`src/rtl/cpu_pkg.sv`:
```
// Shared types for the 8-bit accumulator CPU: opcode and sequencer phase encodings.
package cpu_pkg;

  localparam int OPW = 3;

  typedef enum logic [OPW-1:0] {
    HLT = 3'd0,
    SKZ = 3'd1,
    ADD = 3'd2,
    AND = 3'd3,
    XOR = 3'd4,
    LDA = 3'd5,
    STO = 3'd6,
    JMP = 3'd7
  } opcode_e;

  // Phases 0..7 map straight onto the debug phase index; HALTED sits outside that range.
  typedef enum logic [3:0] {
    INST_ADDR  = 4'd0,
    INST_FETCH = 4'd1,
    INST_LOAD  = 4'd2,
    IDLE       = 4'd3,
    OP_ADDR    = 4'd4,
    OP_FETCH   = 4'd5,
    ALU_OP     = 4'd6,
    STORE      = 4'd7,
    HALTED     = 4'd8
  } phase_e;

  function automatic logic is_aluop(input opcode_e op);
    return op inside {ADD, AND, XOR, LDA};
  endfunction

endpackage

```
`src/rtl/cpu_control_fsm.sv`:
```
// Eight-phase fetch/decode/execute sequencer; decodes phase and opcode into datapath strobes
// and halts on HLT or when memory fails to answer within MAX_WAIT stall cycles.
module cpu_control_fsm
  import cpu_pkg::*;
#(
  parameter int unsigned MAX_WAIT = 15
) (
  input  logic           clk,
  input  logic           rst,
  input  logic [OPW-1:0] opcode,
  input  logic           zero,
  input  logic           mem_ready,
  output logic           sel,
  output logic           rd,
  output logic           ld_ir,
  output logic           inc_pc,
  output logic           ld_pc,
  output logic           data_e,
  output logic           wr,
  output logic           ld_ac,
  output logic           acc_src,
  output logic           halt,
  output logic           mem_err,
  output logic [2:0]     phase
);

  localparam logic [7:0] WAIT_LAST = 8'(MAX_WAIT - 1);

  phase_e     state_q, state_d;
  logic [7:0] wait_q, wait_d;
  logic       err_q, err_d;
  opcode_e    op;
  logic       aluop;
  logic       stall;

  assign op      = opcode_e'(opcode);
  assign aluop   = is_aluop(op);
  assign phase   = state_q[2:0];
  assign mem_err = err_q;

  always_ff @(posedge clk or posedge rst) begin
    if (rst) begin
      state_q <= INST_ADDR;
      wait_q  <= 8'd0;
      err_q   <= 1'b0;
    end else begin
      state_q <= state_d;
      wait_q  <= wait_d;
      err_q   <= err_d;
    end
  end

  always_comb begin
    sel     = 1'b0;
    rd      = 1'b0;
    ld_ir   = 1'b0;
    inc_pc  = 1'b0;
    ld_pc   = 1'b0;
    data_e  = 1'b0;
    wr      = 1'b0;
    ld_ac   = 1'b0;
    acc_src = 1'b0;
    halt    = 1'b0;
    stall   = 1'b0;
    state_d = state_q;
    wait_d  = wait_q;
    err_d   = err_q;

    case (state_q)
      INST_ADDR: sel = 1'b1;
      INST_FETCH: begin
        sel   = 1'b1;
        rd    = 1'b1;
        stall = !mem_ready;
      end
      INST_LOAD, IDLE: begin
        sel   = 1'b1;
        rd    = 1'b1;
        ld_ir = 1'b1;
      end
      OP_ADDR: inc_pc = 1'b1;
      OP_FETCH: begin
        rd    = aluop;
        stall = aluop && !mem_ready;
      end
      ALU_OP: begin
        rd     = aluop;
        inc_pc = (op == SKZ) && zero;
        ld_pc  = (op == JMP);
        data_e = (op == STO);
      end
      STORE: begin
        rd      = aluop;
        ld_ac   = aluop;
        acc_src = (op == LDA);
        ld_pc   = (op == JMP);
        wr      = (op == STO);
        data_e  = (op == STO);
      end
      HALTED: halt = 1'b1;
      default: ;
    endcase

    // A stall that reaches the wait limit halts, unless mem_ready lands that same cycle.
    if (state_q == HALTED) begin
      state_d = HALTED;
    end else if (state_q > STORE) begin
      state_d = INST_ADDR;
    end else if (stall) begin
      if (wait_q == WAIT_LAST) begin
        state_d = HALTED;
        err_d   = 1'b1;
      end else begin
        wait_d = wait_q + 8'd1;
      end
    end else begin
      wait_d = 8'd0;
      if (state_q == OP_ADDR && op == HLT) begin
        state_d = HALTED;
      end else if (state_q == STORE) begin
        state_d = INST_ADDR;
      end else begin
        state_d = phase_e'(state_q + 4'd1);
      end
    end
  end

endmodule

```
`config.mk`:
```
export PLATFORM = ihp-sg13g2
export DESIGN_NAME = cpu_control_fsm
export DESIGN_NICKNAME = d
export VERILOG_FILES = /design/src/rtl/cpu_pkg.sv /design/src/rtl/cpu_control_fsm.sv
export SDC_FILE = /design/constraint.sdc
export NUM_CORES = 1
export LEC_CHECK = 0
export ABC_AREA = 1
export BUFFER_PORTS_ARGS = -buffer_cell sg13g2_buf_2
export CORE_AREA = 35 35 98 101
export CTS_CLUSTER_SIZE = 7
export DETAILED_ROUTE_END_ITERATION = 8
export DIE_AREA = 0 0 133 136
export PLACE_DENSITY = 0.67
export SETUP_SLACK_MARGIN = 0.1
export SYNTH_ARGS = -nofsm -noshare
export SYNTH_HDL_FRONTEND = slang
export SYNTH_SLANG_ARGS = --single-unit
```
`constraint.sdc`:
```
create_clock -name clk -period 1.1 [get_ports clk]
set_input_delay 0.055 -clock clk [delete_from_list [all_inputs] [get_ports clk]]
set_output_delay 0.055 -clock clk [all_outputs]
set_load 0.1 [all_outputs]
```
==> results.md <==
* Outcome: completed
* Internal at 0.00113 W
* Logic pwr share at 0.546
* Pwr Density at 1130 nW/um2
* Worst EP required at 1040 ps
* Via Count at 891
* DIE WIDTH at 133 um
* Crit path arrival time at 920 ps
* Crit path max-delay family: simple AND/OR/NAND/NOR gates
* Clock power frac at 0.068
* Period utilisation layout at 0.883
* Largest stage delay on the critical path at 210 ps
* Slew headroom at 0.912
* DRT iter0 DRCs at 43
* Row cnt at 16
* Grt ovf at 0
* Max-fanout violation count at 0
* # Taps at 0
* Yosys warning total at 1
* Synth Net Count at 131
* Pin count of the biggest net entering global routing at 9
* Via-per-instance ratio at 5.71
* Crit path max fanout at 5
* Drt first pass iters at 4
* Fin worst setup slack at 128 ps
* Top cell by count, worst path: inv_4
* Slowest CP cell: dfrbpq_2
* CTS tree: done
* Max Freq at 1030 MHz
* Min-Delay Path Class: input pin to register
* CP Buf/Inv Count at 3
* Reg power frac at 0.386
* Startpoint types: register
* DP Worst Slack at 142 ps
* CTS H-tree lvls at 1
* Root buf cell: buf_2
* Worst vdd ir at 6.82 mV
* Post-Syn Instances at 124
* DRC at 0
* Leading cell type in the layout, fill and taps excluded: nand2_1
* Final wirelength at 3400 um
* Clock-pin slew on the worst setup and hold paths at 70 ps
* Final net count at 164
* GP Congestion at 0.514
* Max-cap violations at 0
* Distinct cells, synth at 22
* DP Cell Count at 143
* Crit. End Element: output pin
* Slew Limit Fails at 0
* First-pass GRT wire length at 5160 um
* Commonest cells after routing, fill and taps aside: nand2_1, buf_2, inv_1
* IO Count at 21
* Core footprint at 3800 um2
* Die Y at 136 um
* GRT Util Overall at 0.0257
* Share of cells above drive strength 1 at 0.333
* Switching share of power at 0.487
* Cell Area, Synth at 1560 um2
* CTS Sinks at 13
* Hold slack final at 180 ps
* Vias in the first global route at 855
* Post-DP HPWL at 2770 um
* IO buf count at 20
* Minimum clock period at 972 ps
* Fin cells at 156
* Inserted Clock Buffers at 3
* Initial core utilization at 0.411
* CTS Buffer Depth at 2
* Clock Latency Late Sink at 170 ps
* Power, Total at 0.00221 W
* Final setup vio count at 0
* Die area at 18100 um2
* Post-synthesis sequential area ratio at 0.408
* Diode count at 0
* Initial antenna violation count at 0
* Synth Area per Inst at 12.6 um2
* Hold Fails Final Rpt at 0
* Routed Antenna Nets at 0
* Tightest Pin Transition at 221 ps
* Syn-to-layout area delta at 25.4%
* Crit path cell chain: inv_4 > nor2_2 > inv_4 > nor3_2 > and2_2 > buf_16
* Leak at 126 nW
* Yosys reg bits at 13
* Setup TNS Final at 0 ps
* Setup CP Type: register to output pin
* Clk_skew at 0.492 ps
* Switching power at 0.00108 W
* Wirelength per Cell at 21.8 um
* RSZ-0062 raised after global routing: yes
## worst reg2reg max path: stages (launching register included)
cell      delay (ps)
dfrbpq_1         250
nand3_1          180
nor2_1           120
nand2_1           90
nand2_1           50
nand2_1           50
nand2_1           40
nand2_1           40
## routing by layer
metal / vias to the layer above / track usage / wire, um / part of all wire
Metal4: 3 / 0 / 70 / 0.021
Metal3: 19 / 0.0416 / 1590 / 0.47
Metal2: 402 / 0.0636 / 1730 / 0.51
Metal1: 467 / - / - / -
Metal5: - / 0 / 11 / 0.0032
## stage by stage
stage / instance area (um2) / util
2_1_floorplan: 1630 / -
3_5_place_dp: 1800 / 0.472
4_1_cts: 1860 / 0.489
6_report: 1960 / 0.515
3_3_place_gp: 1800 / 0.472
5_1_grt: 1960 / 0.515
## cell type report
cell class / instances / area [um2]
Fill cell: 225 / 1840
Multi-Input combinational cell: 90 / 835
Sequential cell: 13 / 648
Timing Repair Buffer: 32 / 330
Inverter: 17 / 114
Clock buffer: 3 / 27.2
Clock inverter: 1 / 5.44
## cell usage after synthesis
cell type | number | share of area
nor2b_1 | 3 | 0.017
o21ai_1 | 2 | 0.012
xnor2_1 | 3 | 0.028
nand4_1 | 5 | 0.035
a21oi_1 | 2 | 0.012
buf_8 | 1 | 0.015
nand2b_1 | 2 | 0.012
nand2_1 | 37 | 0.17
dfrbpq_1 | 13 | 0.41
nand2_2 | 3 | 0.021
inv_1 | 14 | 0.049
nor2_2 | 1 | 0.0070
nand3_1 | 9 | 0.052
nor4_1 | 1 | 0.0070
and2_1 | 1 | 0.0058
buf_1 | 3 | 0.014
nor2_1 | 11 | 0.051
xor2_1 | 1 | 0.0093
a21oi_2 | 1 | 0.0093
nor3_2 | 1 | 0.010
inv_2 | 3 | 0.014
nor3_1 | 7 | 0.041
## path summary, 6_finish.rpt
path / from / end / slack [ps] / cells after the start
setup / recovery: state_q[2] / wr / 130 / 6
setup reg to reg: wait_q[2] / wait_q[7] / 180 / 7
min in group asynchronous: rst / state_q[3] / 220 / 2
hold reg to reg: mem_err / mem_err / 300 / 1
hold / removal: mem_ready / mem_err / 180 / 6
max in group asynchronous: rst / wait_q[2] / 680 / 3
## registers in the layout, summed over array words and instances (netlist names)
register and count:
wait_q 8, state_q 4, mem_err 1
## cell families (layout without fill, tap and decap cells)
family	after synthesis	count (layout)	synth area share
simple gates	81	81	0.431
buf+inv	21	53	0.0918
flops	13	13	0.408
compound gates	5	5	0.0325
xor+xnor	4	4	0.0372
## power by group through the flow
stage	registers, W	clock network, W	logic (W)
after floorplan	0.000864	0	0.000918
after global placement	0.000882	0	0.00110
after detailed placement	0.000889	0	0.00110
after CTS	0.000861	0.000158	0.00114
after global routing	0.000858	0.000173	0.00130
final	0.000852	0.000150	0.00121
## what timing repair did
| item | CTS | global route |
|---|---|---|
| endpoints found under the setup margin | 6 | 19 |
| hold buffers | 0 | 0 |
| setup buffers | 1 | 8 |
| hold endpoints to repair | 0 | 0 |
| resized for setup | 4 | 6 |
| pin swaps | 0 | 4 |
| gates cloned | 0 | 0 |
No activity file was read; power rests on OpenSTA's default activity.
